[src/rtl/dco_pkg.sv]
// rtl/dco_pkg.sv - shared widths, defaults and clamp helper for the fractional DCO
package dco_pkg;

   localparam int DCO_CTRL_W = 17;
   localparam int DCO_FRAC_W = 4;

   function automatic int dco_cnt_w(input int thr_max);
      return $clog2(thr_max + 2);
   endfunction

   function automatic int dco_raw_w(input int ctrl_w, input int cnt_w, input int frac_w);
      int wide;
      wide = cnt_w + frac_w;
      return ((ctrl_w > wide) ? ctrl_w : wide) + 2;
   endfunction

   function automatic logic signed [63:0] dco_clamp(
      input  logic signed [63:0] raw,
      input  logic signed [63:0] lo,
      input  logic signed [63:0] hi,
      output logic               sat
   );
      if (raw < lo) begin
         sat = 1'b1;
         return lo;
      end else if (raw > hi) begin
         sat = 1'b1;
         return hi;
      end
      sat = 1'b0;
      return raw;
   endfunction

endpackage

[src/rtl/sd_frac_accum.sv]
// rtl/sd_frac_accum.sv - first-order sigma-delta: carry is the overflow of acc+frac
module sd_frac_accum #(
   parameter int FRAC_W = 4
) (
   input  logic              clk,
   input  logic              rst,
   input  logic              step,
   input  logic [FRAC_W-1:0] frac,
   output logic              carry
);

   logic [FRAC_W-1:0] acc_q, acc_d;
   logic [FRAC_W:0]   sum;

   always_comb begin
      sum   = {1'b0, acc_q} + {1'b0, frac};
      carry = sum[FRAC_W];
      acc_d = step ? sum[FRAC_W-1:0] : acc_q;
   end

   always_ff @(posedge clk or posedge rst) begin
      if (rst) begin
         acc_q <= '0;
      end else begin
         acc_q <= acc_d;
      end
   end

endmodule

[src/rtl/dco_frac.sv]
// rtl/dco_frac.sv - counter-threshold DCO with clamped, dithered fractional half-period
module dco_frac
   import dco_pkg::*;
#(
   parameter int CTRL_W         = DCO_CTRL_W,
   parameter int FRAC_W         = DCO_FRAC_W,
   parameter int BASE_THRESHOLD = 2500,
   parameter int THRESHOLD_MIN  = 10,
   parameter int THRESHOLD_MAX  = 4990
) (
   input  logic                                  clk,
   input  logic                                  rst,
   input  logic                                  en,
   input  logic signed [CTRL_W-1:0]              ctrl_signed,
   output logic                                  dco_out,
   output logic                                  dco_edge,
   output logic                                  dco_rise,
   output logic                                  sat,
   output logic [dco_cnt_w(THRESHOLD_MAX)-1:0]   thr_applied
);

   localparam int CNT_W = dco_cnt_w(THRESHOLD_MAX);
   localparam int RAW_W = dco_raw_w(CTRL_W, CNT_W, FRAC_W);

   localparam logic signed [RAW_W-1:0] BASE_SC = RAW_W'(BASE_THRESHOLD) <<< FRAC_W;
   localparam logic signed [RAW_W-1:0] MIN_SC  = RAW_W'(THRESHOLD_MIN) <<< FRAC_W;
   localparam logic signed [RAW_W-1:0] MAX_SC  = RAW_W'(THRESHOLD_MAX) <<< FRAC_W;
   localparam logic [RAW_W-1:0]        THR_MAX_W = RAW_W'(THRESHOLD_MAX);
   localparam logic [CNT_W-1:0]        THR_RST = CNT_W'(
      (BASE_THRESHOLD < THRESHOLD_MIN) ? THRESHOLD_MIN :
      (BASE_THRESHOLD > THRESHOLD_MAX) ? THRESHOLD_MAX : BASE_THRESHOLD);

   logic [CNT_W-1:0]        count_q, count_d;
   logic [CNT_W-1:0]        thr_q, thr_d;
   logic                    dco_q, dco_d;
   logic                    edge_q, edge_d;
   logic                    rise_q, rise_d;
   logic                    sat_q, sat_d;
   logic signed [RAW_W-1:0] raw, clamped;
   logic [RAW_W-1:0]        thr_int, thr_sum;
   logic                    sat_next, toggle, carry;

   always_comb begin
      raw      = BASE_SC - RAW_W'(ctrl_signed);
      sat_next = 1'b0;
      clamped  = RAW_W'(dco_clamp(64'(raw), 64'(MIN_SC), 64'(MAX_SC), sat_next));
      thr_int  = clamped >>> FRAC_W;
      thr_sum  = thr_int + RAW_W'(carry);
      toggle   = en && (count_q == thr_q);

      count_d = count_q;
      thr_d   = thr_q;
      dco_d   = dco_q;
      sat_d   = sat_q;
      if (en) begin
         sat_d = sat_next;
         if (toggle) begin
            count_d = '0;
            dco_d   = ~dco_q;
            // A dither carry on top of a MAX-clamped integer must not exceed MAX
            thr_d   = (thr_sum > THR_MAX_W) ? CNT_W'(THRESHOLD_MAX) : thr_sum[CNT_W-1:0];
         end else begin
            count_d = count_q + CNT_W'(1);
         end
      end
      edge_d = toggle;
      rise_d = toggle && !dco_q;
   end

   generate
      if (FRAC_W > 0) begin : g_frac
         logic [FRAC_W-1:0] frac;
         assign frac = clamped[FRAC_W-1:0];
         sd_frac_accum #(.FRAC_W(FRAC_W)) u_accum (
            .clk   (clk),
            .rst   (rst),
            .step  (toggle),
            .frac  (frac),
            .carry (carry)
         );
      end else begin : g_int
         assign carry = 1'b0;
      end
   endgenerate

   always_ff @(posedge clk or posedge rst) begin
      if (rst) begin
         count_q <= '0;
         thr_q   <= THR_RST;
         dco_q   <= 1'b0;
         edge_q  <= 1'b0;
         rise_q  <= 1'b0;
         sat_q   <= 1'b0;
      end else begin
         count_q <= count_d;
         thr_q   <= thr_d;
         dco_q   <= dco_d;
         edge_q  <= edge_d;
         rise_q  <= rise_d;
         sat_q   <= sat_d;
      end
   end

   assign dco_out     = dco_q;
   assign dco_edge    = edge_q;
   assign dco_rise    = rise_q;
   assign sat         = sat_q;
   assign thr_applied = thr_q;

endmodule

[config.mk]
export PLATFORM = asap7
export DESIGN_NAME = dco_frac
export DESIGN_NICKNAME = d
export VERILOG_FILES = /design/src/rtl/dco_pkg.sv /design/src/rtl/sd_frac_accum.sv /design/src/rtl/dco_frac.sv
export SDC_FILE = /design/constraint.sdc
export NUM_CORES = 1
export LEC_CHECK = 0
export ABC_AREA = 1
export ABC_CLOCK_PERIOD_IN_PS = 1820
export BUFFER_PORTS_ARGS = -buffer_cell BUFx2_ASAP7_75t_R
export CORE_MARGIN = 1
export CORE_UTILIZATION = 55
export CORNER = TC
export CTS_CLUSTER_DIAMETER = 8
export DETAILED_ROUTE_END_ITERATION = 16
export HOLD_SLACK_MARGIN = 10.0
export PLACE_DENSITY = 0.77
export SYNTH_ARGS = -nofsm -noshare
export SYNTH_HDL_FRONTEND = slang
export SYNTH_SLANG_ARGS = --single-unit
[constraint.sdc]
# times in ps, capacitances in fF
create_clock -name clk -period 1820 [get_ports clk]
set_input_delay 182 -clock clk [delete_from_list [all_inputs] [get_ports clk]]
set_output_delay 182 -clock clk [all_outputs]
set_load 3 [all_outputs]
Word level (Yosys, flattened, before mapping)
Cells that the tools add are included.

operators by class
  $add $sub $neg = 4
  $lt $le $gt $ge = 3
  equal/unequal tests = 1
  muxes and demuxes = 10
  bitwise logic cells = 1
  reductions and logical operators = 4

operator list
  cell                      number
  $mux W19                  3
  $mux W13                  2
  $gt A19 B13 Y1 const B    1
  $gt A18 B18 Y1 const B    1
  $lt A18 B9 Y1 const B     1
  $sub A17 B17 Y18 const A  1
  $add A15 B2 Y16           1
  $add A13 B1 Y13 const B   1
  $eq A13 B13 Y1            1
  $add A4 B4 Y5             1
  $mux W1                   5
  $logic_and A1 B1 Y1       2
  $reduce_and A2 Y1         1
  $logic_not A1 Y1          1
  $not A1 Y1                1

word-level totals
  register bits after elaboration = 34
  output and inout port bits = 17
  word-level logic and storage cells = 30

Longest topological paths before layout
Gate-level depths: netlist of the first run.

  depth after elaboration = 9
  depth in mapped cells = 23
  depth with buffers taken out = 23

By module
A second synthesis of the first run with hierarchy kept.

second synthesis, totals
  cell total of the unflattened synthesis = 434
  area, all modules = 51.394 µm²

by module, submodules not included
  module         instances  cells each  area each (µm²)
  dco_frac       1          398         46.787
  sd_frac_accum  1          36          4.607

Worst setup path after synthesis of the first run
No wires, ideal clock.

  path kind = in2reg
  start point = input ctrl_signed[8]
  end point = register thr_q[4], in the netlist thr_applied[4]
  setup time = 25.8 ps
  data arrival time = 692.8 ps
  data required time = 1794.2 ps
  setup slack = 1101.4 ps
  cell stages on the path = 23
  path through = INVx1 -> NAND2x2 -> NOR2x2 -> INVx1 -> AOI21x1 -> NOR2x1 -> XOR2x2 -> INVx2 -> NAND2x1 -> AOI21x1 -> OAI21x1 -> NAND2x2 -> OR3x1 -> FAx1 -> AND2x2 -> INVx1 -> AOI21x1 -> OAI21x1 -> NOR2x1 -> AND2x2 -> NAND2x1 -> AND2x2 -> OAI22x1

on the way
  cells in the longest elaborated chain, start to end = 9

ends and longest elaborated chain
  element                 RTL line             text
  start: declaration      dco_frac.sv:14       input logic signed [CTRL_W-1:0] ctrl_signed,
  $sub A17 B17 Y18 *      dco_frac.sv:44       raw = BASE_SC - RAW_W'(ctrl_signed);
  $gt A18 B18 Y1          dco_pkg.sv:26        end else if (raw > hi) begin
  $mux W1                 dco_pkg.sv:26
  $mux W1                 dco_pkg.sv:23        if (raw < lo) begin
  $mux W19 *              dco_pkg.sv:30        sat = 1'b0;
  $add A4 B4 Y5           sd_frac_accum.sv:16  sum = {1'b0, acc_q} + {1'b0, frac};
  $add A15 B2 Y16 *       dco_frac.sv:48       thr_sum = thr_int + RAW_W'(carry);
  $gt A19 B13 Y1          dco_frac.sv:61       thr_d = (thr_sum > THR_MAX_W) ? CNT_W'(THRESHOLD_MAX) : thr_sum[CNT_W-1:0];
  $mux W13 *              dco_frac.sv:61
  end signal: assignment  dco_frac.sv:96       thr_q <= thr_d;
  end: declaration        dco_frac.sv:34       logic [CNT_W-1:0] thr_q, thr_d;

Mark *: on every way between the ends. The rest lies on a longest branch, timed or not.
A chain may end at the register's enable or synchronous reset.

Final worst setup path of the first run
  start point = input ctrl_signed[0]
  end point = register thr_q[4], in the netlist thr_applied[4]

Same word-level chain as after synthesis.

==> results by stage, run 1 <==
Critical path:
- The kind of start point of the critical path is a primary input.
- The data arrival at the endpoint of the critical path is 743 ps.
- The class of the most critical setup path is in2reg.
- STA classifies the critical path endpoint as a register.
- The data required time of the critical path is 1850 ps.
- The depth of the worst register-to-register path is 9.
- Along the worst path, the maximum fanout reaches 9.

Timing:
- The final setup violation count is 0.
- The final cycle utilization of the critical path is 39.2%.
- The worst relative slew slack is 67.1%.
- Setup repair after global routing left no endpoint under its margin.
- The shortest clock period the worst path allows after layout is 713 ps.
- The slew at the pin with the worst max-slew slack is 105 ps.
- The count of final max-slew check failures is 0.
- After routing, the total negative slack on setup checks comes to 0 ps.
- Timing would allow up to 1.40 GHz.
- The setup skew after layout is 5.21 ps.
- The number of endpoints with negative hold slack in the final report is 0.

Synthesis:
- The average instance in the mapped netlist occupies 0.119 µm².
- In the post-synthesis netlist, the biggest area contributors are DFFASRHQNx1_ASAP7_75t_R (28%), NOR2x1_ASAP7_75t_R (10%), NAND2x1_ASAP7_75t_R (7.9%).
- The most used flip-flop cell after synthesis is DFFASRHQNx1_ASAP7_75t_R.
- After synthesis, the share of flip-flops with an asynchronous set or reset is 100%.
- After technology mapping, the gate count stands at 383.
- The number of register bits inferred by synthesis is 34.
- Of the post-synthesis cell area, the dominant cell type holds 28.2%.
- The cell area that synthesis handed to floorplanning was 45.7 µm².
- For this run, the register share of the synthesized area comes to 28.2%.
- The cell with the most instances after synthesis is INVx1_ASAP7_75t_R.
- For this run, the number of Yosys warnings is 1.
- The number of distinct library cells after synthesis is 34.
- The top cell type by total area after synthesis is DFFASRHQNx1_ASAP7_75t_R.
- After synthesis, the most frequently instantiated cells are INVx1_ASAP7_75t_R (78), NOR2x1_ASAP7_75t_R (52), NAND2x1_ASAP7_75t_R (41), DFFASRHQNx1_ASAP7_75t_R (34), AOI21x1_ASAP7_75t_R (20).

Job:
- Across the run, the number of max-cap violations was 0.

Cells and area:
- The proportion of layout cells with a drive suffix above 1 is 24.1%.
- The layout-stage area growth over the synthesis result is 13.7%.
- After routing the design area is 51.9 µm².
- The number of inserted filler cells in the final layout is 484.
- The number of antenna diodes in the final layout is 0.
- The net count of the finished layout is 478.

CTS:
- The deepest level of the CTS H-tree is 2.
- The tree is rooted in a BUFx2_ASAP7_75t_R.
- The number of gates resized after CTS was 0.
- Clock latency on the worst-skew pair, taken at its later pin, is 52 ps.
- The number of buffers added for setup after CTS is 0.
- Clock tree synthesis inserted a total of 5 buffers.
- After clock tree synthesis, the clock-pin slew on the worst setup and hold paths is 32 ps.
- The CTS tree is done.
- The number of buffers on the longest clock path is 2.
- Hold repair after CTS inserted 0 buffers.
- For this design, the sink count on the clock tree is 34.

Route:
- The routed layout has 3144 vias.
- The number of DRC markers in iteration 0 is 66.
- Dividing the detail-routed via count by the number of cells gives 6.02.
- The total routed wirelength is 785 µm.
- In this run the remaining antenna-violating nets after routing total 0.
- The number of detailed-route iterations in the first pass is 3.
- After detailed routing, the number of remaining DRC violations is 0.
- The post-detailed-route wirelength per cell is 1.50 µm.

Global routing:
- The first-pass GRT wire length is 1340 µm.
- Entering global routing, the biggest net connects 35 pins.
- Summed over all layers, the global routing overflow is 0.
- The via count of the first global-routing pass is 3114.
- Across every metal layer, demand over resource in global routing totals 8.20%.

Status:
- The flow ran to the end, and the final reports show no timing, DRC or antenna violations.

Worst hold path:
- The worst hold path class is reg2reg.
- The hold path depth is 1.

Pwr:
- The relative contribution of the clock network to total power is 16.1%.
- Summed over all nets, the switching power comes to 28.2 µW.
- The share of total power dissipated in sequential elements is 37.9%.
- The power density over the cells is 1300 nW/µm².
- Combinational cells account for 46.0% of the total power.
- Across the VDD grid, the largest voltage drop is 0.441 mV.
- The leakage power is 36.1 nW.
- The internal power component is 39.4 µW.
- The fraction of power spent switching nets is 41.7%.

Placement:
- The cell area after placement is 51.4 µm².
- In this run the tool buffered the top-level ports with 36 buffer cells.
- The routability congestion estimate is 0.561.
- The post-detailed-placement half-perimeter wirelength is 678 µm.

Die:
- The area inside the core boundary is 80.8 µm².
- The die covers 123 µm².
- The die width is 11.1 µm.
- The die is 11.1 µm tall.
- The initial utilization of the core area, before any placement, comes to 56.5%.
- The count of standard-cell rows is 33.
- The number of I/O pins is 37.
per-layer routing:
metal / wire [µm] / global-route usage, %
M2: 282 / 17.0
M3: 426 / 18.4
M4: 57 / 1.63
M5: 19 / 2.41
M6: 0 / 0
M7: 0 / 0
power by group through the flow:
stage | sequential [mW] | clock, mW | combinational (mW)
floorplan | 0.0257 | 0 | 0.0273
global placement | 0.0262 | 0 | 0.0307
detailed placement | 0.0262 | 0 | 0.0310
CTS | 0.0256 | 0.0110 | 0.0311
global route | 0.0259 | 0.0118 | 0.0327
finish | 0.0256 | 0.0109 | 0.0311
stage by stage:
step                total power, mW  util, %  instances  hold WS [ps]  worst slack, ps
floorplan                    0.0531        -        416          61.8             1101
global placement             0.0569     63.6        515          63.6             1063
detailed placement           0.0573     63.6        515          65.0             1050
CTS                          0.0677     64.2        522          63.0             1105
global route                 0.0704     64.2        522          66.6             1084
finish                       0.0676     64.2        522          62.0             1107
path summary, 6_finish.rpt:
kind	start	end	slack, ps
min in group asynchronous	rst	dco_out	160
max in group asynchronous	rst	thr_applied[8]	1599
max	ctrl_signed[0]	thr_applied[4]	1107
min	dco_out	dco_rise	62
min reg2reg	dco_out	dco_rise	62
max reg2reg	count_q[1]	g_frac.u_accum.acc_q[0]	1393
registers in the layout, summed over array words and instances (netlist names):
signal,flops
count_q,13
dco_out,1
sat,1
dco_edge,1
thr_applied,13
dco_rise,1
g_frac.u_accum.acc_q,4
critical path, stage by stage:
cell and delay [ps]:
BUFx2_ASAP7_75t_R 22, NOR2x2_ASAP7_75t_R 21, NAND2x1_ASAP7_75t_R 13, OAI21x1_ASAP7_75t_R 32
AOI21x1_ASAP7_75t_R 26, OAI21x1_ASAP7_75t_R 23, NAND2x1_ASAP7_75t_R 30, NAND3x1_ASAP7_75t_R 23
NOR2x1_ASAP7_75t_R 17, AOI21x1_ASAP7_75t_R 48, NAND2x2_ASAP7_75t_R 31, OR3x1_ASAP7_75t_R 42
FAx1_ASAP7_75t_R 44, AND2x2_ASAP7_75t_R 30, INVx1_ASAP7_75t_R 9, AOI21x1_ASAP7_75t_R 12
OAI21x1_ASAP7_75t_R 23, NOR2x1_ASAP7_75t_R 26, AND2x2_ASAP7_75t_R 31, NAND2x1_ASAP7_75t_R 13
AND2x2_ASAP7_75t_R 22, OAI22x1_ASAP7_75t_R 11
placed cells by master (no fill, tap or decap), types with 9 or more instances in the layout:
master	n
BUFx2_ASAP7_75t_R	42
OAI21x1_ASAP7_75t_R	10
XNOR2x2_ASAP7_75t_R	9
DFFASRHQNx1_ASAP7_75t_R	34
INVx1_ASAP7_75t_R	78
AND2x2_ASAP7_75t_R	14
XOR2x2_ASAP7_75t_R	19
AND3x1_ASAP7_75t_R	17
AO21x1_ASAP7_75t_R	18
NOR2x1_ASAP7_75t_R	52
TIEHIx1_ASAP7_75t_R	34
NAND3x1_ASAP7_75t_R	11
NAND2x1_ASAP7_75t_R	41
AOI21x1_ASAP7_75t_R	20
cells by family after synthesis:
| family | count (synthesis) | synth area share [%] |
|---|---|---|
| AND/OR/NAND/NOR | 168 | 36.6 |
| buffers and inverters | 85 | 8.65 |
| AO/OA/AOI/OAI | 64 | 15.3 |
| flip-flops | 34 | 28.2 |
| XOR/XNOR | 29 | 10.2 |
| adder cells (fa/ha/maj) | 2 | 0.894 |
| other | 1 | 0.0958 |
final cells by class:
class	instances	area [µm²]	area share [%]
Multi-Input combinational cell	263	28.8	55.5
Sequential cell	34	12.9	24.8
Inverter	81	3.59	6.91
Timing Repair Buffer	37	2.71	5.22
Tap cell	66	1.92	3.71
Tie cell	34	1.49	2.86
Clock buffer	6	0.437	0.842
Clock inverter	1	0.0875	0.168
Note: power is estimated with default switching activity, not from simulation.
==> run 2: changes to the inputs <==
Settings changed: ABC_CLOCK_PERIOD_IN_PS 1820 to 625, CORE_UTILIZATION 55 to 54, PLACE_DENSITY 0.77 to 0.79.
Clock period 1820 ps to 625 ps, I/O delays scaled along.
==> run 2 against run 1 <==
  * Register-to-register slack worse by 1200 ps
  * Critical path depth unchanged
  * First-iteration DRC count down 20%
  * Setup slack worse by 1000 ps
  * Sequential share of layout area down 0.27 points
  * Final area up 1.1%
  * Sequential power rose to 2.9 times the previous value
  * Final cell count up 0.77%
  * Routed wire length down 0.76%
  * Clock skew up 0.17 ps
  * Critical path type unchanged
  * Largest cell class unchanged
  * Largest power group unchanged
  * Highest routed layer unchanged
==> results by stage, run 2 (synthesis results as in run 1) <==
Timing:
- Between clock sinks in the finished design, the worst skew comes to 5.38 ps.
- The count of final max-slew check failures came to 0.
- Setup repair after global routing left no endpoint under its margin.
- Headroom to the max-slew limit came out at 66.5%.
- The least setup slack across all paths after layout is 89.5 ps.
- Setup violations remaining at the end of the flow were counted as 0.
- Derived from the worst setup path, the maximum achievable clock frequency is 1.87 GHz.
- Summed over all failing endpoints, the final setup total negative slack is 0 ps.
- Dividing the final minimum period by the clock period gives 85.7%.
- Final hold analysis gives a worst-case slack of 39.0 ps.
- The slew at the pin with the worst max-slew slack is 107 ps.
- The number of endpoints with negative hold slack in the final report is 0.
- The shortest clock period the worst path allows after layout is 535 ps.

Global routing:
- The via count of the first global-routing pass is 3158.
- Global routing used 8.18% of the available tracks.
- The first global-routing pass estimated 1340 µm of wire.
- The maximum number of pins on one net before global-route repair is 35.
- The global route total overflow is 0.

Cells and area:
- The top cell types in the final layout, fill and taps aside, are INVx1_ASAP7_75t_R (78), NOR2x1_ASAP7_75t_R (52), NAND2x1_ASAP7_75t_R (41), BUFx2_ASAP7_75t_R (41).
- The repair_antennas step left the layout with diodes totalling 0.
- In the final layout, the share of cells above drive strength 1 is 24.8%.
- The most common library cell in the layout ignoring fill and taps is INVx1_ASAP7_75t_R.
- The footprint of the multi-input gates is 28.8 µm².
- The number of inserted filler cells in the final layout is 457.
- After the last flow step, the layout net total stands at 481.
- The area occupied by registers is 12.9 µm².
- From synthesis to final layout, the design area changed by 14.9%.
- Once layout is done, the placed cells without fillers occupy 52.5 µm².

Pwr:
- Internal power comes to 126 µW.
- The fraction of power spent switching nets is 39.8%.
- The relative contribution of the clock network to total power is 20.7%.
- The leakage power is 37.0 nW.
- The switching power is 83.1 µW.
- The combinational group share of total power is 43.6%.
- For this design the ratio of total power to cell area is 3980 nW/µm².
- The share of total power in sequential cells is 35.7%.
- The highest ir drop seen on vdd is 1.28 mV.

Route:
- Wire segments on M3 add up to 425 µm in the final route.
- The routed via count is 3143.
- The detail route stage leaves a number of antenna-violating nets equal to 0.
- The number of DRC markers in iteration 0 is 53.
- The post-detailed-route via-to-cell ratio is 5.98.
- The remaining design rule violation count is 0.
- The number of detailed-route iterations in the first pass is 4.
- Dividing the detail-routed wire length by the instance count gives 1.48 µm.
- The wire length on M4 is 58 µm.
- Summed over all layers, the routed wires come to 779 µm.
- The detailed router put a total of 275 µm of wire on M2.

CTS:
- The CTS tree is done.
- The H-tree generated during clock tree synthesis spans 2 levels.
- At the later pin of the worst-skew pair, clock insertion delay measures 53 ps.
- The number of buffers created by CTS is 5.
- The number of gates resized after CTS was 0.
- The number of buffers on the longest clock path is 2.
- The clock drives 34 sinks.
- Buffers added to address setup during post-CTS repair amount to 0.
- The clock transition at the registers of the reported paths is 33 ps.
- The cell chosen for the clock root is BUFx2_ASAP7_75t_R.
- The number of hold buffers added after CTS is 0.

Job:
- The max-capacitance violation count is 0.

Die:
- The die width is 11.2 µm.
- The number of I/O pins is 37.
- The area inside the core boundary is 81.3 µm².
- The effective utilization at floorplan is 56.2%.
- The count of standard-cell rows is 33.
- The die height is 11.2 µm.
- The die covers 125 µm².

Critical path:
- The signal on the critical path passes through BUFx2 -> NOR2x2 -> NAND2x1 -> OAI21x1 -> AOI21x1 -> OAI21x1 -> NAND2x1 -> NOR3x1 -> AOI21x1 -> OAI21x1 -> NAND2x2 -> OR3x1 -> FAx1 -> AND2x2 -> INVx1 -> AOI21x1 -> OAI21x1 -> NOR3x2 -> NAND2x2 -> NOR2x1 -> OR2x2 -> AOI21x1.
- The highest net fanout along the worst path is 7.
- For the worst setup path, the data arrival time is 567 ps.
- The critical path endpoint category is a register.
- The worst register-to-register path has a setup slack of 199 ps.
- The kind of start point of the critical path is a primary input.
- Among all stages on the critical path, the largest delay is contributed by FAx1_ASAP7_75t_R.
- The largest single stage delay on the critical path is 36 ps.
- The class of the most critical setup path is in2reg.
- The data required time of the critical path is 657 ps.

Status:
- The flow ran to the end, and the final reports show no timing, DRC or antenna violations.

Placement:
- Prior to clock tree synthesis, the placed netlist has a worst setup slack of 28.4 ps.
- Summing all placed instances gives a cell area of 51.7 µm².
- The post-detailed-placement half-perimeter wirelength is 683 µm.
- Port buffering added 36 buffers.
- At the end of routability-driven placement, the weighted congestion stood at 0.541.

Worst hold path:
- The worst hold path class is in2async.
[run 2: cell types whose count changed in the layout (fill, tap and decap cells not counted)]
cell,delta
BUFx8_ASAP7_75t_R,+1
BUFx3_ASAP7_75t_R,+3
BUFx10_ASAP7_75t_R,+1
BUFx2_ASAP7_75t_R,-1
[run 2: area by class of cell]
cell class / count / share of cell area, %
clock buffer: 7 / 1.42
clock inverter: 1 / 0.167
sequential: 34 / 24.6
tap: 66 / 3.67
multi-input combinational: 263 / 54.9
timing repair buffer: 40 / 5.67
tie: 34 / 2.83
inverter: 81 / 6.83
[run 2: power groups by stage]
stage / combinational [mW] / sequential, mW / clock, mW
final: 0.0910 / 0.0746 / 0.0432
after global routing: 0.0957 / 0.0753 / 0.0457
after CTS: 0.0910 / 0.0745 / 0.0438
after detailed placement: 0.0908 / 0.0764 / 0
after global placement: 0.0900 / 0.0761 / 0
after floorplan: 0.0795 / 0.0749 / 0
[run 2: per-stage QoR]
step,instances,utilization [%],power [mW]
after floorplan,416,-,0.154
final,526,64.6,0.209
after global routing,526,64.6,0.217
after detailed placement,518,63.5,0.167
after CTS,526,64.6,0.209
after global placement,518,63.5,0.166
[run 2: critical path, delay by kind of cell]
family,cells,cell delay (ps)
and+or+nand+nor,11,265
AOI/OAI and AO/OA,8,167
adders and majority gates,1,36
buffers and inverters,2,31
[run 2: final timing paths]
check / startpoint / end / cells past startpoint
worst max-delay path: ctrl_signed[0] / thr_applied[11] / 22
worst min-delay path: rst / dco_rise / 3
worst max register to register: count_q[0] / g_frac.u_accum.acc_q[0] / 9
worst min register to register: dco_out / dco_rise / 1
max in group asynchronous: rst / thr_applied[8] / 3
min in group clk: en / sat / 2
[run 2: layer usage]
metal	GRT usage (%)	share of wire (%)	up-vias
M7	0	0	-
M4	1.53	7.4	19
M6	0	0	0
M5	2.29	2.6	0
M2	16.9	35	1666
M3	18.7	55	136
M1	-	-	1322
==> run 3: changes to the inputs <==
Settings changed: PLACE_DENSITY 0.79 to 0.89.
==> run 3 against run 2 <==
  * Sequential power barely moved
  * Final cell count fell by 0.19%
  * Maximum frequency fell by 1.4%
  * Routed wire length rose by 2.7%
  * Flip-flop and latch count did not move
  * Combinational power rose by 0.8%
  * Final area fell by 0.58%
  * Via count rose by 2.5%
  * Worst hold slack got worse by 0.36 ps
  * Clock power fell by 26%
  * Largest power group unchanged
==> results by stage, run 3 (synthesis results as in run 1) <==
Status:
- The flow ran to the end, and the final reports show no timing, DRC or antenna violations.

Cells and area:
- The post-route netlist has 24.6% of its cells at a drive strength greater than 1.
- The number of antenna diodes in the final layout is 0.
- The post-layout utilization of the core is 64.2%.
- The most common library cell in the layout ignoring fill and taps is INVx1_ASAP7_75t_R.
- The final non-filler cell area is 52.2 µm².
- Leaving out fill and tap cells, the most frequent cells in the layout are INVx1_ASAP7_75t_R (78), NOR2x1_ASAP7_75t_R (52), BUFx2_ASAP7_75t_R (42).
- The area growth from synthesis to layout is 14.2%.
- The number of standard cells in the final layout excluding fillers is 525.
- Counting the fill cells in the layout gives 487.
- The final layout contains 481 nets.

Timing:
- Dividing the final minimum period by the clock period gives 86.9%.
- Timing would allow up to 1.84 GHz.
- The total negative slack for setup checks is 0 ps.
- The count of final max-slew check failures is 0.
- The setup skew after layout is 5.57 ps.
- The clock period could shrink to 543 ps.
- The final setup violation count is 0.
- The number of endpoints with negative hold slack in the final report is 0.
- Setup repair after global routing left no endpoint under its margin.
- The slew at the pin with the worst max-slew slack is 111 ps.
- Across all setup checks in the final design, the least slack found is 82.0 ps.
- The worst hold-check slack is 38.6 ps.
- In this run the tightest slew margin relative to its limit is 65.3%.

CTS:
- The cell chosen for the clock root is BUFx2_ASAP7_75t_R.
- The number of buffers added for setup after CTS is 0.
- TritonCTS built the clock tree.
- The deepest level of the CTS H-tree is 2.
- The number of buffers created by CTS is 5.
- The count of instances resized after the clock tree is built is 0.
- Buffers inserted to repair hold after CTS numbered 0.
- At the later pin of the worst-skew pair, clock insertion delay measures 53 ps.
- For this design, the sink count on the clock tree is 34.
- In this run the deepest clock path goes through 2 buffers.
- Clock-pin slew was measured on the worst setup and hold paths at 34 ps.

Critical path:
- The delay of the slowest cell on the worst path is 45 ps.
- The worst setup path is captured at a register.
- Traced cell by cell, the critical path runs through BUFx2 -> NOR2x2 -> NAND2x1 -> OAI21x1 -> AOI21x1 -> OAI21x1 -> NAND2x1 -> NAND3x1 -> NOR2x1 -> AOI21x1 -> NAND2x2 -> OR3x1 -> FAx1 -> AND2x2 -> INVx1 -> AOI21x1 -> OAI21x1 -> NOR2x1 -> AND2x2 -> NAND2x1 -> AND2x2 -> OAI22x1.
- Broken down by cell family, the worst path's largest delay share belongs to simple AND/OR/NAND/NOR gates.
- The data arrival at the endpoint of the critical path is 574 ps.
- At the worst endpoint, the required time is 656 ps.
- The worst-path cell with the longest stage delay is FAx1_ASAP7_75t_R.
- In this run the worst path has a maximum fanout of 6.
- STA classifies the critical path startpoint as a primary input.
- Together, buffers and inverters on the worst path number 2.
- The critical path in this run is classified as in2reg.

Route:
- The final antenna-violating net count is 0.
- The remaining design rule violation count is 0.
- The number of detailed-route iterations in the first pass is 4.
- The total routed wirelength is 800 µm.
- After detailed routing, the average wire length per cell comes to 1.52 µm.
- The routed via count is 3222.
- The number of DRC markers in iteration 0 is 50.
- The post-detailed-route via-to-cell ratio is 6.14.

Global routing:
- Entering global routing, the biggest net connects 35 pins.
- The first-pass GRT wire length is 1360 µm.
- The via count of the first global-routing pass came to 3118.
- The total overflow left after global routing is 0.
- For this run, the total global-route usage over all layers was measured as 8.31%.

Placement:
- Once placement completed, the tool counted placed cells totaling 518.
- After detailed placement, the total cell area comes to 51.7 µm².
- The count of buffers inserted at the top-level ports is 36.
- Prior to clock tree synthesis, the placed netlist has a worst setup slack of 25.3 ps.
- Routability-driven placement finished with a final weighted congestion of 0.535.
- The post-detailed-placement half-perimeter wirelength is 694 µm.

Pwr:
- The overall power after layout is 198 µW.
- For this design the ratio of total power to cell area is 3800 nW/µm².
- The leakage power is 36.5 nW.
- The highest ir drop seen on vdd is 1.29 mV.

Die:
- The die is 11.2 µm wide.
- The floorplan step set the die height to 11.2 µm.
- The die covers 125 µm².
- The number of I/O pins is 37.
- The floorplan step defined a core boundary enclosing 81.3 µm².
- The initialized floorplan defines 33 standard-cell rows.
- The effective utilization at floorplan is 56.2%.

Job:
- Across the run, the number of max-cap violations was 0.

Worst hold path:
- The worst hold path belongs to the class in2async.
-- run 3: changes by cell type in the layout (fill, tap and decap cells not counted), sizes merged --
cell / previous run / this run
BUF: 47 / 46
-- run 3: power breakdown --
| part | internal (mW) | switching (mW) |
|---|---|---|
| Sequential | 0.0627 | 0.0120 |
| Combinational | 0.0420 | 0.0496 |
| Clock | 0.0105 | 0.0215 |
| Total | 0.115 | 0.0831 |
-- run 3: area by class of cell --
cell class	count	area [µm²]	share of cell area [%]
repair buffers	40	2.97	5.70
flip-flops and latches	34	12.9	24.7
clock buffers	6	0.437	0.838
well taps	66	1.92	3.69
inverters	81	3.59	6.87
tie cells	34	1.49	2.85
multi-input cells	263	28.8	55.2
clock inverters	1	0.0875	0.168
-- run 3: worst paths after layout --
kind / startpoint / endpoint / slack, ps / cells after the start
worst min register to register: dco_out / dco_rise / 62 / 1
worst min-delay path: rst / count_q[0] / 39 / 3
worst max-delay path: ctrl_signed[0] / thr_applied[4] / 82 / 22
min in group clk: en / sat / 45 / 2
max in group asynchronous: rst / thr_applied[8] / 518 / 3
worst max register to register: count_q[0] / g_frac.u_accum.acc_q[0] / 193 / 9
-- run 3: layer usage --
layer | global-route usage (%) | routed length, µm | vias up
M7 | 0 | 0 | -
M6 | 0 | 0 | 0
M5 | 2.16 | 18 | 0
M4 | 1.98 | 66 | 18
M3 | 18.9 | 436 | 135
M2 | 17.0 | 278 | 1750
M1 | - | - | 1319
-- run 3: worst register-to-register path: cells and delay by family (launching register included) --
family	cells	stage delay [ps]
xor gates and xnor gates	1	33
DFF	1	83
and+or+nand+nor	6	216
buffers and inverters	2	84
